### src/rtl/dac_test_pkg.sv
// Shared types and constants for the DAC test firmware clock divider and its period meter.
package dac_test_pkg;

    localparam int unsigned DIV_CNT_W = 27;

    typedef enum logic [1:0] {
        IDLE    = 2'd0,
        ARMED   = 2'd1,
        MEASURE = 2'd2,
        STALL   = 2'd3
    } meter_state_t;

endpackage

### src/rtl/sync_edge_det.sv
// Multi-flop synchroniser for an asynchronous level, with a rising-edge pulse on the synchronised level.
module sync_edge_det #(
    parameter int unsigned SYNC_STAGES = 2
) (
    input  logic clk,
    input  logic rst_in,
    input  logic d,
    output logic s,
    output logic rise
);

    logic [SYNC_STAGES-1:0] sync_q;
    logic                   s_d;

    always_ff @(posedge clk or negedge rst_in) begin
        if (!rst_in) begin
            sync_q <= '0;
            s_d    <= 1'b0;
        end else begin
            sync_q <= {sync_q[SYNC_STAGES-2:0], d};
            s_d    <= sync_q[SYNC_STAGES-1];
        end
    end

    assign s    = sync_q[SYNC_STAGES-1];
    assign rise = s & ~s_d;

endmodule

### src/rtl/div_clk_period_meter.sv
// Measures period and high time of an asynchronous divided clock in clk cycles, with stall detection.
module div_clk_period_meter
    import dac_test_pkg::*;
#(
    parameter int unsigned CNT_W          = DIV_CNT_W,
    parameter int unsigned SYNC_STAGES    = 2,
    parameter int unsigned TIMEOUT_CYCLES = 2**27 - 1
) (
    input  logic             clk,
    input  logic             rst_in,
    input  logic             en,
    input  logic             div_clk_in,
    output logic [CNT_W-1:0] period_out,
    output logic [CNT_W-1:0] high_out,
    output logic             period_valid,
    output logic             locked,
    output logic             stalled
);

    meter_state_t     state;
    meter_state_t     state_next;
    logic [CNT_W-1:0] per_cnt;
    logic [CNT_W-1:0] hi_cnt;
    logic             s;
    logic             rise;
    logic             timeout_c;
    logic             report_c;
    logic             cnt_clr_c;
    logic             cnt_load_c;
    logic             cnt_run_c;

    sync_edge_det #(
        .SYNC_STAGES(SYNC_STAGES)
    ) u_sync (
        .clk   (clk),
        .rst_in(rst_in),
        .d     (div_clk_in),
        .s     (s),
        .rise  (rise)
    );

    assign timeout_c = (per_cnt == CNT_W'(TIMEOUT_CYCLES));

    always_ff @(posedge clk or negedge rst_in) begin
        if (!rst_in) state <= IDLE;
        else         state <= state_next;
    end

    // Disable overrides everything; a rise beats a coincident timeout.
    always_comb begin
        state_next = state;
        if (!en) begin
            state_next = IDLE;
        end else begin
            case (state)
                IDLE:    if (rise) state_next = ARMED;
                ARMED:   if (rise) state_next = MEASURE;
                         else if (timeout_c) state_next = STALL;
                MEASURE: if (timeout_c && !rise) state_next = STALL;
                STALL:   if (rise) state_next = ARMED;
                default: state_next = IDLE;
            endcase
        end
    end

    always_comb begin
        report_c   = 1'b0;
        cnt_clr_c  = 1'b0;
        cnt_load_c = 1'b0;
        cnt_run_c  = 1'b0;
        if (!en) begin
            cnt_clr_c = 1'b1;
        end else if (rise) begin
            cnt_load_c = 1'b1;
            report_c   = (state == ARMED) || (state == MEASURE);
        end else begin
            case (state)
                IDLE:          cnt_clr_c = 1'b1;
                ARMED, MEASURE: cnt_run_c = !timeout_c;
                default:       cnt_run_c = 1'b0;
            endcase
        end
    end

    // Counters restart at 1 on a rise so the edge cycle belongs to the new period.
    always_ff @(posedge clk or negedge rst_in) begin
        if (!rst_in) begin
            per_cnt <= '0;
            hi_cnt  <= '0;
        end else if (cnt_clr_c) begin
            per_cnt <= '0;
            hi_cnt  <= '0;
        end else if (cnt_load_c) begin
            per_cnt <= CNT_W'(1);
            hi_cnt  <= CNT_W'(s);
        end else if (cnt_run_c) begin
            per_cnt <= per_cnt + CNT_W'(1);
            if (s) hi_cnt <= hi_cnt + CNT_W'(1);
        end
    end

    always_ff @(posedge clk or negedge rst_in) begin
        if (!rst_in) begin
            period_out   <= '0;
            high_out     <= '0;
            period_valid <= 1'b0;
            locked       <= 1'b0;
            stalled      <= 1'b0;
        end else begin
            period_valid <= report_c;
            stalled      <= (state_next == STALL);
            if (report_c) begin
                period_out <= per_cnt;
                high_out   <= hi_cnt;
            end
            if (!en || state_next == STALL) locked <= 1'b0;
            else if (report_c)              locked <= 1'b1;
        end
    end

endmodule

### config.mk
export PLATFORM = asap7
export DESIGN_NAME = div_clk_period_meter
export DESIGN_NICKNAME = d
export VERILOG_FILES = /design/src/rtl/dac_test_pkg.sv /design/src/rtl/sync_edge_det.sv /design/src/rtl/div_clk_period_meter.sv
export SDC_FILE = /design/constraint.sdc
export NUM_CORES = 1
export LEC_CHECK = 0
export ABC_AREA = 0
export ABC_CLOCK_PERIOD_IN_PS = 385
export BUFFER_PORTS_ARGS = -buffer_cell BUFx2_ASAP7_75t_R
export CORE_AREA = 2 2 12 22.1
export CORNER = TC
export DETAILED_ROUTE_END_ITERATION = 6
export DIE_AREA = 0 0 14 24.1
export HOLD_SLACK_MARGIN = 8.0
export RECOVER_POWER = 25
export SYNTH_ARGS = -nofsm -noshare
export SYNTH_HDL_FRONTEND = slang
export SYNTH_SLANG_ARGS = --single-unit
### constraint.sdc
# times in ps, capacitances in fF
create_clock -name clk -period 385 [get_ports clk]
set_clock_uncertainty 10 [all_clocks]
set_input_delay 57.75 -clock clk [delete_from_list [all_inputs] [get_ports clk]]
set_output_delay 57.75 -clock clk [all_outputs]
set_load 2 [all_outputs]
### asap7_excerpts/config.mk
# From asap7/config.mk (excerpt)
# A value set with ?= is a default, which the design's own settings replace.
export DONT_USE_CELLS          = *x1p*_ASAP7* *xp*_ASAP7*
export DONT_USE_CELLS          += SDF* ICG*
export IO_PLACER_H             ?= M4
export IO_PLACER_V             ?= M5
export PLACE_DENSITY ?= 0.60
export MIN_ROUTING_LAYER       ?= M2
export MIN_CLK_ROUTING_LAYER   ?= M4
export MAX_ROUTING_LAYER       ?= M7
### asap7_excerpts/tech.lef
# From asap7/lef/asap7_tech_1x_201209.lef (excerpt)
LAYER M1
  TYPE ROUTING ;
  DIRECTION VERTICAL ;
  PITCH 0.036 ;
  WIDTH 0.018 ;
END M1
LAYER M2
  TYPE ROUTING ;
  DIRECTION HORIZONTAL ;
  WIDTH 0.018 ;
  PITCH 0.045 0.036 ;
END M2
LAYER M3
  TYPE ROUTING ;
  DIRECTION VERTICAL ;
  PITCH 0.036 ;
  WIDTH 0.018 ;
END M3
LAYER M4
  TYPE ROUTING ;
  DIRECTION HORIZONTAL ;
  PITCH 0.048 ;
  WIDTH 0.024 ;
END M4
LAYER M5
  TYPE ROUTING ;
  DIRECTION VERTICAL ;
  PITCH 0.048 ;
  WIDTH 0.024 ;
END M5
LAYER M6
  TYPE ROUTING ;
  DIRECTION HORIZONTAL ;
  PITCH 0.064 ;
  WIDTH 0.032 ;
END M6
LAYER M7
  TYPE ROUTING ;
  DIRECTION VERTICAL ;
  PITCH 0.064 ;
  WIDTH 0.032 ;
  TYPE ROUTING ;
  DIRECTION VERTICAL ;
END M7
# From asap7/lef/asap7sc7p5t_28_R_1x_220121a.lef (excerpt)
SITE asap7sc7p5t
  CLASS CORE ;
  SIZE 0.054 BY 0.270 ;
END asap7sc7p5t
### asap7_excerpts/setRC.tcl
# From asap7/setRC.tcl (excerpt)
# Resistance in kohm and capacitance in fF, per um of wire. Final timing uses extracted values instead.
set_layer_rc -layer M2 -resistance 4.62311E-02 -capacitance 1.84542E-01
set_layer_rc -layer M3 -resistance 3.63251E-02 -capacitance 1.53955E-01
set_layer_rc -layer M4 -resistance 2.03083E-02 -capacitance 1.89434E-01
set_layer_rc -layer M5 -resistance 1.93005E-02 -capacitance 1.71593E-01
set_layer_rc -layer M6 -resistance 1.18619E-02 -capacitance 1.76146E-01
set_layer_rc -layer M7 -resistance 1.25311E-02 -capacitance 1.47030E-01
set_wire_rc -signal -resistance 3.23151E-02 -capacitance 1.73323E-01
set_wire_rc -clock -resistance 5.13971E-02 -capacitance 1.44549E-01
### asap7_excerpts/cells.lib
/* Parts of the Liberty data used for synthesis and timing (excerpt, values as in the source). It
   holds, for a selection of cell families, the type with the most instances after synthesis of run
   1. It also covers part of the worst setup path after synthesis of run 1. Delay tables are given
   for some arcs of that path. Further tables are examples, with their first few index points only.
   All files have the units and conditions of the first. Other cells, attributes and tables are
   omitted. */
/* asap7/lib/NLDM/asap7sc7p5t_AO_RVT_TT_nldm_211120.lib.gz */
library (asap7sc7p5t_AO_RVT_TT_nldm_211120) {
  delay_model : table_lookup;
  capacitive_load_unit (1,ff);
  leakage_power_unit : "1pW";
  time_unit : "1ps";
  voltage_unit : "1V";
  nom_temperature : 25;
  nom_voltage : 0.7;
  operating_conditions (PVT_0P7V_25C) {
    process : 1;
    temperature : 25;
    voltage : 0.7;
  }
  lu_table_template (delay_template_7x7_x1) {
    variable_1 : input_net_transition;
    variable_2 : total_output_net_capacitance;
  }
  cell (AO21x1_ASAP7_75t_R) {
    area : 0.08748;
    leakage_power () {
      value : 121.333;
    }
    pin (Y) {
      direction : output;
      function : "(A1 * A2) + (B)";
    }
    pin (A1) {
      direction : input;
      capacitance : 0.556025;
      rise_capacitance : 0.556025;
      fall_capacitance : 0.547479;
    }
    pin (A2) {
      direction : input;
      capacitance : 0.57002;
      rise_capacitance : 0.57002;
      fall_capacitance : 0.56961;
    }
    pin (B) {
      direction : input;
      capacitance : 0.570737;
      rise_capacitance : 0.56451;
      fall_capacitance : 0.570737;
    }
  }
  cell (AOI211x1_ASAP7_75t_R) {
    area : 0.17496;
    pin (Y) {
      direction : output;
      function : "(!A1 * !B * !C) + (!A2 * !B * !C)";
      timing () {
        related_pin : "A2";
        timing_sense : negative_unate;
        timing_type : combinational;
        cell_rise (delay_template_7x7_x1) {
          index_1 ("5, 10, 20, 40, 80, 160, 320");
          index_2 ("0.72, 1.44, 2.88, 5.76, 11.52, 23.04, 46.08");
          values ( \
            "13.2677, 17.5297, 25.923, 42.5993, 75.8704, 142.375, 275.38", \
            "14.4455, 18.7541, 27.1934, 43.895, 77.1908, 143.707, 276.725", \
            "16.4811, 20.8567, 29.3555, 46.1201, 79.4515, 145.955, 278.967", \
            "19.1619, 24.1677, 33.2664, 50.1145, 83.4904, 150.033, 282.976", \
            "22.8174, 28.764, 39.1324, 57.5489, 91.172, 157.531, 290.833", \
            "27.2067, 34.8141, 47.5876, 68.7963, 106.012, 173.239, 306.543", \
            "31.5892, 41.7852, 58.3029, 84.727, 128.055, 203.38, 338.349" \
          );
        }
      }
    }
    pin (A1) {
      direction : input;
      capacitance : 0.821352;
      rise_capacitance : 0.813361;
      fall_capacitance : 0.821352;
    }
    pin (A2) {
      direction : input;
      capacitance : 0.905058;
      rise_capacitance : 0.889274;
      fall_capacitance : 0.905058;
    }
    pin (B) {
      direction : input;
      capacitance : 0.880672;
      rise_capacitance : 0.866963;
      fall_capacitance : 0.880672;
    }
    pin (C) {
      direction : input;
      capacitance : 0.96419;
      rise_capacitance : 0.96419;
      fall_capacitance : 0.96351;
    }
  }
}
/* asap7/lib/NLDM/asap7sc7p5t_INVBUF_RVT_TT_nldm_220122.lib.gz */
library (asap7sc7p5t_INVBUF_RVT_TT_nldm_211120) {
  cell (INVx1_ASAP7_75t_R) {
    area : 0.04374;
    leakage_power () {
      value : 51.1588;
    }
    pin (Y) {
      direction : output;
      function : "!A";
    }
    pin (A) {
      direction : input;
      capacitance : 0.619928;
      rise_capacitance : 0.619928;
      fall_capacitance : 0.619647;
    }
  }
}
/* asap7/lib/NLDM/asap7sc7p5t_OA_RVT_TT_nldm_211120.lib.gz */
library (asap7sc7p5t_OA_RVT_TT_nldm_211120) {
  cell (OA21x2_ASAP7_75t_R) {
    area : 0.10206;
    leakage_power () {
      value : 177.822;
    }
    pin (Y) {
      direction : output;
      function : "(A1 * B) + (A2 * B)";
    }
    pin (A1) {
      direction : input;
      capacitance : 0.554684;
      rise_capacitance : 0.547145;
      fall_capacitance : 0.554684;
    }
    pin (A2) {
      direction : input;
      capacitance : 0.584891;
      rise_capacitance : 0.583924;
      fall_capacitance : 0.584891;
    }
    pin (B) {
      direction : input;
      capacitance : 0.572654;
      rise_capacitance : 0.572654;
      fall_capacitance : 0.565111;
    }
  }
}
/* asap7/lib/NLDM/asap7sc7p5t_SEQ_RVT_TT_nldm_220123.lib */
library (asap7sc7p5t_SEQ_RVT_TT_nldm_220123) {
  lu_table_template (delay_template_7x7) {
    variable_1 : input_net_transition;
    variable_2 : total_output_net_capacitance;
  }
  power_lut_template (passive_power_template_7x1) {
    variable_1 : input_transition_time;
  }
  cell (DFFASRHQNx1_ASAP7_75t_R) {
    area : 0.37908;
    leakage_power () {
      value : 288.555;
    }
    pin (QN) {
      direction : output;
      function : "IQN";
      timing () {
        related_pin : "CLK";
        timing_sense : non_unate;
        timing_type : rising_edge;
        cell_fall (delay_template_7x7) {
          index_1 ("5, 10, 20, 40, 80, 160, 320");
          index_2 ("0.72, 1.44, 2.88, 5.76, 11.52, 23.04, 46.08");
          values ( \
            "52.3163, 58.133, 67.2161, 80.6453, 102.26, 141.037, 216.121", \
            "54.0278, 59.8579, 68.9454, 82.3745, 103.994, 142.767, 217.848", \
            "57.3852, 63.2169, 72.3062, 85.7377, 107.359, 146.133, 221.215", \
            "63.0432, 68.8819, 77.9739, 91.4094, 113.046, 151.79, 226.828", \
            "71.2421, 77.1001, 86.1947, 99.6339, 121.274, 160.028, 235.072", \
            "82.509, 88.3227, 97.4044, 110.844, 132.466, 171.227, 246.26", \
            "97.6352, 103.419, 112.47, 125.896, 147.549, 186.348, 261.403" \
          );
        }
      }
    }
    pin (CLK) {
      direction : input;
      capacitance : 0.462899;
      rise_capacitance : 0.462899;
      fall_capacitance : 0.461096;
      internal_power () {
        when : "(!D * !RESETN * !SETN * !QN)";
        rise_power (passive_power_template_7x1) {
          index_1 ("5, 10, 20");
          values ( \
            "0.267014, 0.264108, 0.259228" \
          );
        }
      }
    }
    pin (D) {
      direction : input;
      capacitance : 0.561679;
      rise_capacitance : 0.561679;
      fall_capacitance : 0.558755;
    }
    pin (RESETN) {
      direction : input;
      capacitance : 0.73979;
      rise_capacitance : 0.73979;
      fall_capacitance : 0.737324;
    }
    pin (SETN) {
      direction : input;
      capacitance : 1.07945;
      rise_capacitance : 1.07724;
      fall_capacitance : 1.07945;
    }
    ff (IQN,IQNN) {
      clear : "!SETN";
      clocked_on : "CLK";
      next_state : "!D";
      preset : "!RESETN";
    }
  }
}
/* asap7/lib/NLDM/asap7sc7p5t_SIMPLE_RVT_TT_nldm_211120.lib.gz */
library (asap7sc7p5t_SIMPLE_RVT_TT_nldm_211120) {
  lu_table_template (delay_template_7x7_x1) {
    variable_1 : input_net_transition;
    variable_2 : total_output_net_capacitance;
  }
  cell (OR3x1_ASAP7_75t_R) {
    area : 0.08748;
    leakage_power () {
      value : 98.7865;
    }
    pin (Y) {
      direction : output;
      function : "(A) + (B) + (C)";
    }
    pin (A) {
      direction : input;
      capacitance : 0.591509;
      rise_capacitance : 0.591509;
      fall_capacitance : 0.589412;
    }
    pin (B) {
      direction : input;
      capacitance : 0.553062;
      rise_capacitance : 0.541743;
      fall_capacitance : 0.553062;
    }
    pin (C) {
      direction : input;
      capacitance : 0.553348;
      rise_capacitance : 0.540973;
      fall_capacitance : 0.553348;
    }
  }
  cell (OR4x1_ASAP7_75t_R) {
    area : 0.10206;
    pin (Y) {
      direction : output;
      function : "(A) + (B) + (C) + (D)";
      timing () {
        related_pin : "B";
        timing_sense : positive_unate;
        timing_type : combinational;
        cell_fall (delay_template_7x7_x1) {
          index_1 ("5, 10, 20, 40, 80, 160, 320");
          index_2 ("0.72, 1.44, 2.88, 5.76, 11.52, 23.04, 46.08");
          values ( \
            "34.338, 38.4063, 45.0185, 56.0514, 75.7499, 113.464, 188.187", \
            "35.3552, 39.434, 46.0291, 57.0658, 76.7878, 114.492, 189.221", \
            "37.5363, 41.6042, 48.1986, 59.2439, 78.9521, 116.69, 191.4", \
            "42.1769, 46.2311, 52.866, 63.899, 83.5631, 121.275, 196.013", \
            "49.3899, 53.6617, 60.4896, 71.8317, 91.7006, 129.451, 204.191", \
            "60.6361, 65.0833, 72.185, 83.6649, 103.801, 142.077, 216.887", \
            "78.3083, 83.2131, 90.7215, 102.581, 122.955, 161.18, 236.412" \
          );
        }
      }
    }
    pin (A) {
      direction : input;
      capacitance : 0.596175;
      rise_capacitance : 0.596175;
      fall_capacitance : 0.592498;
    }
    pin (B) {
      direction : input;
      capacitance : 0.551855;
      rise_capacitance : 0.541074;
      fall_capacitance : 0.551855;
    }
    pin (C) {
      direction : input;
      capacitance : 0.547777;
      rise_capacitance : 0.537029;
      fall_capacitance : 0.547777;
    }
    pin (D) {
      direction : input;
      capacitance : 0.567232;
      rise_capacitance : 0.554792;
      fall_capacitance : 0.567232;
    }
  }
}
# Cells and area after synthesis of run 1, for the excerpt's cell types
# synth_cell_usage
cell_type,n,area_um2
DFFASRHQNx1,116,43.973
INVx1,97,4.243
OA21x2,69,7.042
AO21x1,42,3.674
OR3x1,35,3.062
OR4x1,30,3.062
AOI211x1,3,0.525
other types (28),213,22.103
total,605,87.684

# Slew, load and delay along the worst setup path after synthesis of run 1
# OpenSTA, ideal clock, no wires.
# synth_launch
kind,flip-flop to flip-flop
launch_clock_arrival_ps,0.0
# synth_arcs
cell_type,arc,edge_in_out,input_transition_ps,fanout,output_load_fF,cell_delay_ps,t_out_ps
DFFASRHQNx1,CLK to QN,rise to fall,0.0,5,3.83,69.9,69.9
OR4x1,B to Y,fall to fall,44.2,1,1.20,45.7,115.6
BUFx6f,A to Y,fall to fall,17.9,8,5.65,22.7,138.2
OR4x2,B to Y,fall to fall,11.2,7,4.90,54.3,192.6
OR4x1,D to Y,fall to fall,29.7,3,2.47,50.0,242.6
OR4x1,D to Y,fall to fall,26.4,2,1.44,44.7,287.3
AOI211x1,A2 to Y,fall to rise,19.4,1,0.56,15.4,302.7
# synth_path_end
arrival_time_ps,302.7
required_ps,347.8
slack_ps,45.1

==> results of run 1 <==
[sequential cells by signal (all words and copies together), names as in the netlist]
register	count
period_out	27
per_cnt	27
locked	1
u_sync.s_d	1
period_valid	1
high_out	27
hi_cnt	27
u_sync.sync_q	2
state	2
stalled	1
[metrics by stage]
step	util	instances	setup slack [ps]	cell area, um^2	power [uW]
4_1_cts	0.548	960	27.6	107	1120
5_1_grt	0.547	960	17.3	107	1150
2_1_floorplan	-	720	45.1	92.7	600
3_3_place_gp	0.518	921	34.2	102	706
3_5_place_dp	0.518	921	34.7	102	709
6_report	0.547	960	24.7	107	1110
[worst max-delay path: stages, from the launching register on]
cell         delay [ps]
DFFASRHQNx1          70
OR4x1                67
OR3x1                49
OA31x2               53
AND2x2               51
AO32x1               38
[power groups by stage]
| stage | logic (uW) | registers [uW] | clock network [uW] |
|---|---|---|---|
| after floorplan | 218 | 382 | 0 |
| final | 319 | 380 | 407 |
| after global placement | 321 | 385 | 0 |
| after detailed placement | 323 | 386 | 0 |
| after CTS | 326 | 381 | 412 |
| after global routing | 340 | 383 | 423 |
[worst paths after layout]
kind / startpoint / end / slack (ps) / cells after the start
worst max-delay path: per_cnt[3] / hi_cnt[2] / 25 / 5
worst min-delay path: div_clk_in / u_sync.sync_q[0] / 16 / 4
worst max register to register: per_cnt[3] / hi_cnt[2] / 25 / 5
worst min register to register: u_sync.sync_q[0] / u_sync.sync_q[1] / 36 / 1
max in group asynchronous: rst_in / hi_cnt[17] / 217 / 4
min in group asynchronous: rst_in / period_out[24] / 26 / 4
[cell type report]
class                      instances  area, um^2  area share
tap                              146        4.26      0.0397
sequential                       116        44.0       0.410
tie                              116        5.07      0.0473
clock inverter                     6       0.452     0.00422
multi-input combinational        355        36.7       0.342
clock buffer                      26        4.83      0.0450
inverter                          97        4.26      0.0397
timing repair buffer              98        7.68      0.0717
[cells by family after synthesis]
group | Yosys count | synth area share
compound gates | 180 | 0.227
simple gates | 173 | 0.187
buf+inv | 133 | 0.0796
flops | 116 | 0.501
xor+xnor | 2 | 0.00366
other cells | 1 | 0.000499
[per-layer routing]
metal,global-route usage,vias to the layer above
M1,-,2359
M2,0.135,3573
M3,0.182,303
M4,0.0244,55
M5,0.0195,2
M6,0,0
M7,0,-
[placed cells by master (no fill, tap or decap), drive strengths merged, types with 3 or more instances in the layout]
| master | n |
|---|---|
| AND2 | 7 |
| AND3 | 16 |
| AND4 | 7 |
| AO21 | 42 |
| AO31 | 3 |
| AO32 | 10 |
| AOI21 | 9 |
| AOI211 | 3 |
| BUF | 124 |
| DFFASRHQN | 116 |
| INV | 103 |
| NAND2 | 32 |
| NOR2 | 20 |
| NOR3 | 6 |
| OA21 | 69 |
| OA211 | 17 |
| OAI21 | 20 |
| OR2 | 10 |
| OR3 | 36 |
| OR4 | 31 |
| OR5 | 6 |
| TIEHI | 116 |
[what timing repair did]
item                      CTS  global route
hold endpoints to repair   21             0
setup buffers               0             0
hold buffers                7             0
==> results.md, run 1 <==
* First-pass GRT wire length at 3.23 mm
* Worst VDD drop at approximately 3.9 mV
* Status: finished clean
* RSZ-0062 raised after global routing: false
* Share of post-route cells with drive strength above 1 at 0.302
* Worst Hold Class: input pin to flop
* Initial Util at 0.448
* Top cells by count, synth: DFFASRHQNx1 (116), INVx1 (97), OA21x2 (69), AO21x1 (42), OR3x1 (35)
* Normalized max-slew margin at 0.0442
* Post-DRT Antenna Nets at 0
* Routed WL at 2.07 mm
* Yosys reg bits at between 100 and 150
* Worst-Skew Late Latency at 85 ps
* Die area at about 340 um^2
* Flop pwr share at 0.344
* Vias in the first global route at 6177
* Area contributors post-synth: DFFASRHQNx1 (50%), OA21x2 (8.0%), INVx1 (4.8%)
* DRC Markers at 0
* Routed WL per cell at 2.15 um
* Crit path max fanout at 18
* M3 wire length at 1.24 mm
* Syn Area/Cell at 0.145 um^2
* DRT iter0 DRCs at 168
* Gp weighted congestion at 0.565
* Critical path class: flop to flop
* Hold slack final at 16.2 ps
* Root buf cell: BUFx4
* Final #Nets at 805
* GRT Residual Overflow at 0
* Filler Cells Inserted at 1099
* Worst slew pin tran at 306 ps
* Cts repair resizes at 0
* Yosys warns at 1
* Final Hold Fails at 0
* Setup crit start kind: flop
* Syn Inst Count at 605
* I/O pin count at between 60 and 70
* Mapped cell area at 87.7 um^2
* Pwr dens at 10300 mW/mm^2
* Core footprint at 196 um^2
* Sw frac at 0.300
* # setup viols final at 0
* Synthesis-to-finish area growth at 22.3%
* Seq/Total Area, Yosys at 0.501
* Synth area leader: DFFASRHQNx1
* Die width at roughly 14 um
* Count leader, synth: DFFASRHQNx1
* Drt pass-1 iters at 4
* Clock Sinks at 116
* Main synth FF type: DFFASRHQNx1
* Combinational power share at 0.288
* Floorplan row count at 73
* Power Internal at approximately 770 uW
* Ant. Diodes at 0
* Max-Cap Viols at 0
* M4 WL post-DR at roughly 140 um
* Max Clock Freq at roughly 2.8 GHz
* Largest net degree at the start of global routing at 67
* CTS clk-pin slew, worst paths at between 10 and 15 ps
* CP endpoint kind: flop
* Part of the cycle the worst path needs at 0.936
* CTS Buf Count at 17
* CTS tree: done
* Fin Setup TNS at 0 ps
* H-tree levels at 4
* Synth top area share at 0.501
* Critical Path AT at ~420 ps
* Min Tclk post-route at 360 ps
* Library cells used by synthesis at 35
* Via count at 6292
* Switching power at about 330 uW
* Max Slew Vio Count at 0
* Worst Path Required at around 450 ps
* Detailed Place HPWL at approximately 1.5 mm
* Async SR Flop Fraction at 1.00
* Total track usage at 0.0754
* DR vias/cell at between 6 and 7
* Wire length on M2 at 638 um
* Die height at 24.1 um
* Clock network power share at 0.368
* IO Port Bufs at 60
* Bufs on Longest Clock Path at 2
* Lkg Pwr at 0.0731 uW
Power figures use the tool's default switching activity.
==> inputs of run 2 (changes only) <==
ABC_CLOCK_PERIOD_IN_PS = 450   (was 385)
clock period = 450 ps   (was 385 ps; I/O delays follow)
==> run 2 against run 1 <==
The flow now finishes with violations (capacitance limit, slew limit). Maximum frequency shrank 3.3%. Global-route usage shrank 0.19 points. Sequential share of layout area grew 0.74 points. Core utilization shrank 0.97 points. Clock-buffer cell count grew 6. Largest power group unchanged.
==> results.md, run 2 (synthesis results as in run 1) <==
* Worst path cell trace: OR4x1, OR3x1, OA31x2, AND2x2, AO32x1
* H-tree levels at 4
* Flop pwr share at 0.340
* Worst-Skew Late Latency at 85 ps
* Fin Setup TNS at 0 ps
* Post-DRT Antenna Nets at 0
* CTS clk-pin slew, worst paths at 13 ps
* Worst Path Buf+Inv at 0
* DRT iter0 DRCs at 145
* Share of post-route cells with drive strength above 1 at 0.281
* Die width at 14 um
* Ant. Diodes at 0
* Most frequent cells in the layout: DFFASRHQNx1 (116), TIEHIx1 (116), INVx1 (96), BUFx2 (72), OA21x2 (69)
* Clock Sinks at 116
* Vias in the first global route at 6011
* Switching power at around 280 uW
* Max Slew Vio Count at 117
* Part of the cycle the worst path needs at 0.828
* Via count at roughly 6300
* Cts repair resizes at 0
* Worst Path Required at 515 ps
* DR vias/cell at ~6.7
* Crit path max fanout at 18
* Worst path slowest cell: DFFASRHQNx1
* Lkg Pwr at 0.0688 uW
* Critical path's top delay family: simple AND/OR/NAND/NOR gates
* Status: finished with violations
* Die area at around 340 um^2
* I/O pin count at approximately 60
* Final #Nets at 781
* Gp weighted congestion at around 0.55
* Max Clock Freq at 2.68 GHz
* Setup crit start kind: flop
* M4 WL post-DR at 128 um
* Root buf cell: BUFx4
* Sw frac at 0.289
* Pwr dens at 9100 mW/mm^2
* RSZ-0062 raised after global routing: false
* Bufs on Longest Clock Path at 2
* Routed WL per cell at 2.17 um
* Worst Hold Class: input pin to flop
* Critical path class: flop to flop
* Die height at 24.1 um
* CTS Buf Count at 17
* Routed WL at 2.03 mm
* Clock network power share at 0.377
* Final Hold Fails at 0
* Worst slew pin tran at 521 ps
* Fin util at 0.538
* First-pass GRT wire length at 3.14 mm
* DRC Markers at 0
* Drt pass-1 iters at 4
* Power Internal at 681 uW
* Floorplan row count at 73
* Failing checks: capacitance limit, slew limit
* Min Tclk post-route at between 300 and 400 ps
* Max-Cap Viols at 1
* Combinational power share at 0.283
* Synthesis-to-finish area growth at 20.1%
* CP endpoint kind: flop
* Critical Path AT at 437 ps
* CP max stage delay at 77 ps
* Wire length on M2 at about 640 um
* IO Port Bufs at 60
* M3 wire length at 1.20 mm
* Total track usage at 0.0735
* Normalized max-slew margin at -0.627
* Post-CTS setup buffer count at 0
* Core footprint at approximately 200 um^2
* GRT Residual Overflow at 0
* Initial Util at 0.448
* Worst VDD drop at approximately 3.7 mV
* CTS tree: done
* Cts hold-fix bufs at 4
* # setup viols final at 0
* Largest net degree at the start of global routing at 117
* Detailed Place HPWL at 1.47 mm
-- run 2: layout make-up --
cell class | instances | area [um^2]
Multi-Input combinational cell | 355 | 36.7
Tie cell | 116 | 5.07
Clock buffer | 32 | 5.50
Timing Repair Buffer | 74 | 5.57
Inverter | 97 | 4.26
Sequential cell | 116 | 44.0
Tap cell | 146 | 4.26
Fill cell | 1096 | 90.5
-- run 2: power groups by stage --
stage	logic (uW)	clock network, uW	registers (uW)
after CTS	277	365	326
after floorplan	187	0	327
after detailed placement	275	0	330
final	271	362	326
after global placement	273	0	330
after global routing	288	376	328
-- run 2: final timing paths --
path,start,end,slack (ps),depth (start not counted)
max,per_cnt[1],hi_cnt[2],78,5
min,en,per_cnt[0],22,3
max reg2reg,per_cnt[1],hi_cnt[2],78,5
min reg2reg,u_sync.sync_q[0],u_sync.sync_q[1],43,1
max in group asynchronous,rst_in,hi_cnt[18],187,4
min in group asynchronous,rst_in,period_out[24],138,4
-- run 2: routing by layer --
layer / vias up / part of all wire / GRT usage
M5: 0 / 0.027 / 0.0231
M6: 0 / 0 / 0
M3: 306 / 0.59 / 0.176
M1: 2311 / - / -
M4: 56 / 0.063 / 0.0230
M7: - / 0 / 0
M2: 3604 / 0.32 / 0.131
-- run 2: through the flow --
| stage | setup WS (ps) | hold slack (ps) | cells | area (um^2) | power [uW] |
|---|---|---|---|---|---|
| after floorplan | 110 | 36.3 | 720 | 92.7 | 514 |
| after global placement | 87.3 | 46.2 | 899 | 99.6 | 603 |
| after detailed placement | 83.0 | 46.6 | 899 | 99.6 | 606 |
| after CTS | 80.6 | 14.6 | 935 | 105 | 968 |
| after global routing | 72.1 | 17.4 | 936 | 105 | 993 |
| final | 77.5 | 21.6 | 936 | 105 | 959 |
-- run 2: worst min-delay path, stage by stage --
cell and delay (ps):
BUFx2 22, OA21x2 22, AND3x1 16
==> inputs of run 3 (changes only) <==
ABC_AREA = 1   (was 0)
ABC_CLOCK_PERIOD_IN_PS = 375   (was 450)
CORE_AREA = 2 2 12.4 22.9   (was 2 2 12 22.1)
DIE_AREA = 0 0 14.4 24.9   (was 0 0 14 24.1)
clock period = 375 ps   (was 450 ps; I/O delays follow)
==> run 3 against run 2 <==
The run ends with slew limit unresolved. Cell area is 8.8% higher. Routed wire length is 3.0% higher. Sequential power is 16% lower. Core utilization is 0.35 points higher. Clock power is 19% higher. Total power is 7.6% lower. Setup slack worse by 52 ps. Synthesized cell count is 16% higher. Register-to-register slack worse by 52 ps. Worst hold slack worse by 4.5 ps. Critical endpoint is now per_cnt[13].
==> results.md, run 3 <==
* Pwr dens at 7740 mW/mm^2
* Count leader, synth: DFFASRHQNx1
* Fin Setup TNS at 0 ps
* Flop pwr share at 0.311
* Syn Inst Count at 700
* Worst slew pin tran at 331 ps
* CTS Buf Count at 17
* Die height at 24.9 um
* Max Clock Freq at about 2.9 GHz
* CP endpoint kind: flop
* Initial Util at 0.451
* Sw frac at 0.313
* Library cells used by synthesis at 31
* Clock network power share at 0.487
* Routed WL per cell at 1.98 um
* Synthesis-to-finish area growth at 20.0%
* H-tree levels at 4
* RSZ-0062 raised after global routing: false
* Core footprint at 212 um^2
* Final Hold Fails at 0
* DRT iter0 DRCs at a little under 80
* CP startpoint: per_cnt[11]
* DRC Markers at 0
* Reg2reg path depth at 10
* # setup viols final at 0
* Top cells by count, synth: DFFASRHQNx1 (116), INVx1 (109), NAND2x1 (90), NOR2x1 (86), AO21x1 (60)
* CTS tree: done
* Worst VDD drop at 4.38 mV
* Switching power at 277 uW
* Most frequent cells in the layout: DFFASRHQNx1 (116), TIEHIx1 (116), INVx1 (108), NAND2x1 (90), NOR2x1 (86)
* Detailed Place HPWL at between 1.5 and 2 mm
* I/O pin count at 61
* Part of the cycle the worst path needs at 0.932
* Bufs on Longest Clock Path at 2
* Syn Area/Cell at 0.136 um^2
* Final #Nets at 896
* Final instance area at 115 um^2
* Setup crit end: per_cnt[13]
* Root buf cell: BUFx4
* Worst-Skew Late Latency at 86 ps
* R2r endpoint: per_cnt[13]
* First-pass GRT wire length at between 3 and 4 mm
* Max-Cap Viols at 0
* Die area at 359 um^2
* Reg-to-Reg Start: per_cnt[11]
* Setup crit start kind: flop
* Setup ws final at 25.6 ps
* Total track usage at 0.0721
* Place WS at 27.4 ps
* Largest net degree at the start of global routing at 73
* CTS clk-pin slew, worst paths at 14 ps
* DR vias/cell at 6.02
* Area contributors post-synth: DFFASRHQNx1 (46%), NAND2x1 (8.2%), NOR2x1 (7.9%)
* Via count at 6359
* Status: finished with violations
* Worst Path Required at 440 ps
* Ant. Diodes at 0
* Yosys reg bits at 116
* Power Internal at approximately 610 uW
* Critical Path AT at 415 ps
* Main synth FF type: DFFASRHQNx1
* Normalized max-slew margin at -0.0339
* Critical path class: flop to flop
* Worst Hold Class: input pin to flop
* Synth top area share at 0.461
* Gp weighted congestion at 0.560
* Routed WL at 2.09 mm
* Crit path max fanout at 13
* Die width at 14.4 um
* Synth area leader: DFFASRHQNx1
* Yosys warns at 1
* Max Slew Vio Count at 73
* Filler Cells Inserted at 1137
* Drt pass-1 iters at 6
* Seq/Total Area, Yosys at 0.461
* Placed Area at approximately 110 um^2
* IO Port Bufs at 60
* Lkg Pwr at 0.0823 uW
* Post-DRT Antenna Nets at 0
* Failing checks: slew limit
* Vias in the first global route at 6300
* Mapped cell area at 95.5 um^2
* Clock Sinks at 116
* Post-CTS setup buffer count at 0
* GRT Residual Overflow at 0
* Placed cells at 1017
* Final std cells w/o fill at 1057
* Min Tclk post-route at about 350 ps
* Share of post-route cells with drive strength above 1 at 0.230
* Cts repair resizes at 0
* Floorplan row count at 76
* Async SR Flop Fraction at 1.00
* R2r setup slk at roughly 26 ps
* Combinational power share at 0.202
## run 3: per-layer routing
layer	track usage	up-vias	wire length [um]	share of wire
M5	0.0195	0	56	0.027
M4	0.0211	51	119	0.057
M2	0.123	3606	644	0.31
M7	0	-	0	0
M6	0	0	0	0
M1	-	2452	-	-
M3	0.180	250	1270	0.61
## run 3: cell families (layout without fill, tap and decap cells)
| kind of cell | Yosys count | in the layout | synth area share |
|---|---|---|---|
| AOI/OAI and AO/OA | 143 | 143 | 0.154 |
| xor gates and xnor gates | 16 | 16 | 0.0269 |
| buffers and inverters | 148 | 238 | 0.0843 |
| DFF | 116 | 116 | 0.461 |
| other | 1 | 116 | 0.000458 |
| and+or+nand+nor | 276 | 276 | 0.274 |
## run 3: worst max-delay path: stages, from the launching register on
cell	delay, ps
DFFASRHQNx1	81
NOR2x2	25
NAND2x1	20
NOR2x1	20
NAND2x2	23
OAI21x1	25
BUFx3	40
NAND2x1	34
INVx2	25
NAND2x1	19
OAI21x1	13
## run 3: worst min path at each step
stage	cells after the start	slack (ps)	start	end
3_5_place_dp	1	42	u_sync.sync_q[0]	u_sync.sync_q[1]
5_1_grt	4	15	en	state[1]
6_report	4	17	en	state[1]
2_1_floorplan	0	25	rst_in	hi_cnt[0]
4_1_cts	4	11	div_clk_in	u_sync.sync_q[0]
3_3_place_gp	1	40	u_sync.sync_q[0]	u_sync.sync_q[1]
## run 3: repair_timing
item | 4_1_cts | 5_1_grt
hold endpoints to repair | 47 | 1
setup endpoints to repair | 0 | 0
hold buffers | 7 | 1
## run 3: through the flow
| stage | utilization | hold slack (ps) | total power, uW |
|---|---|---|---|
| after detailed placement | 0.513 | 41.7 | 460 |
| final | 0.541 | 17.1 | 886 |
| after global placement | 0.513 | 39.6 | 458 |
| after CTS | 0.542 | 10.7 | 894 |
| after global routing | 0.541 | 15.1 | 916 |
| after floorplan | - | 25.1 | 410 |
## run 3: area by class of cell
class | instances | area (um^2) | area share
Multi-Input combinational cell | 435 | 43.4 | 0.379
Tie cell | 116 | 5.07 | 0.0443
Tap cell | 152 | 4.43 | 0.0387
Inverter | 114 | 5.12 | 0.0447
Sequential cell | 116 | 44.0 | 0.384
Clock buffer | 27 | 5.06 | 0.0442
Clock inverter | 5 | 0.379 | 0.00331
Timing Repair Buffer | 92 | 7.10 | 0.0620
## run 3: power by group through the flow
stage / sequential [uW] / clock, uW / combinational, uW
global placement: 280 / 0 / 178
global route: 276 / 450 / 190
finish: 275 / 431 / 179
detailed placement: 280 / 0 / 180
CTS: 275 / 436 / 182
floorplan: 279 / 0 / 131
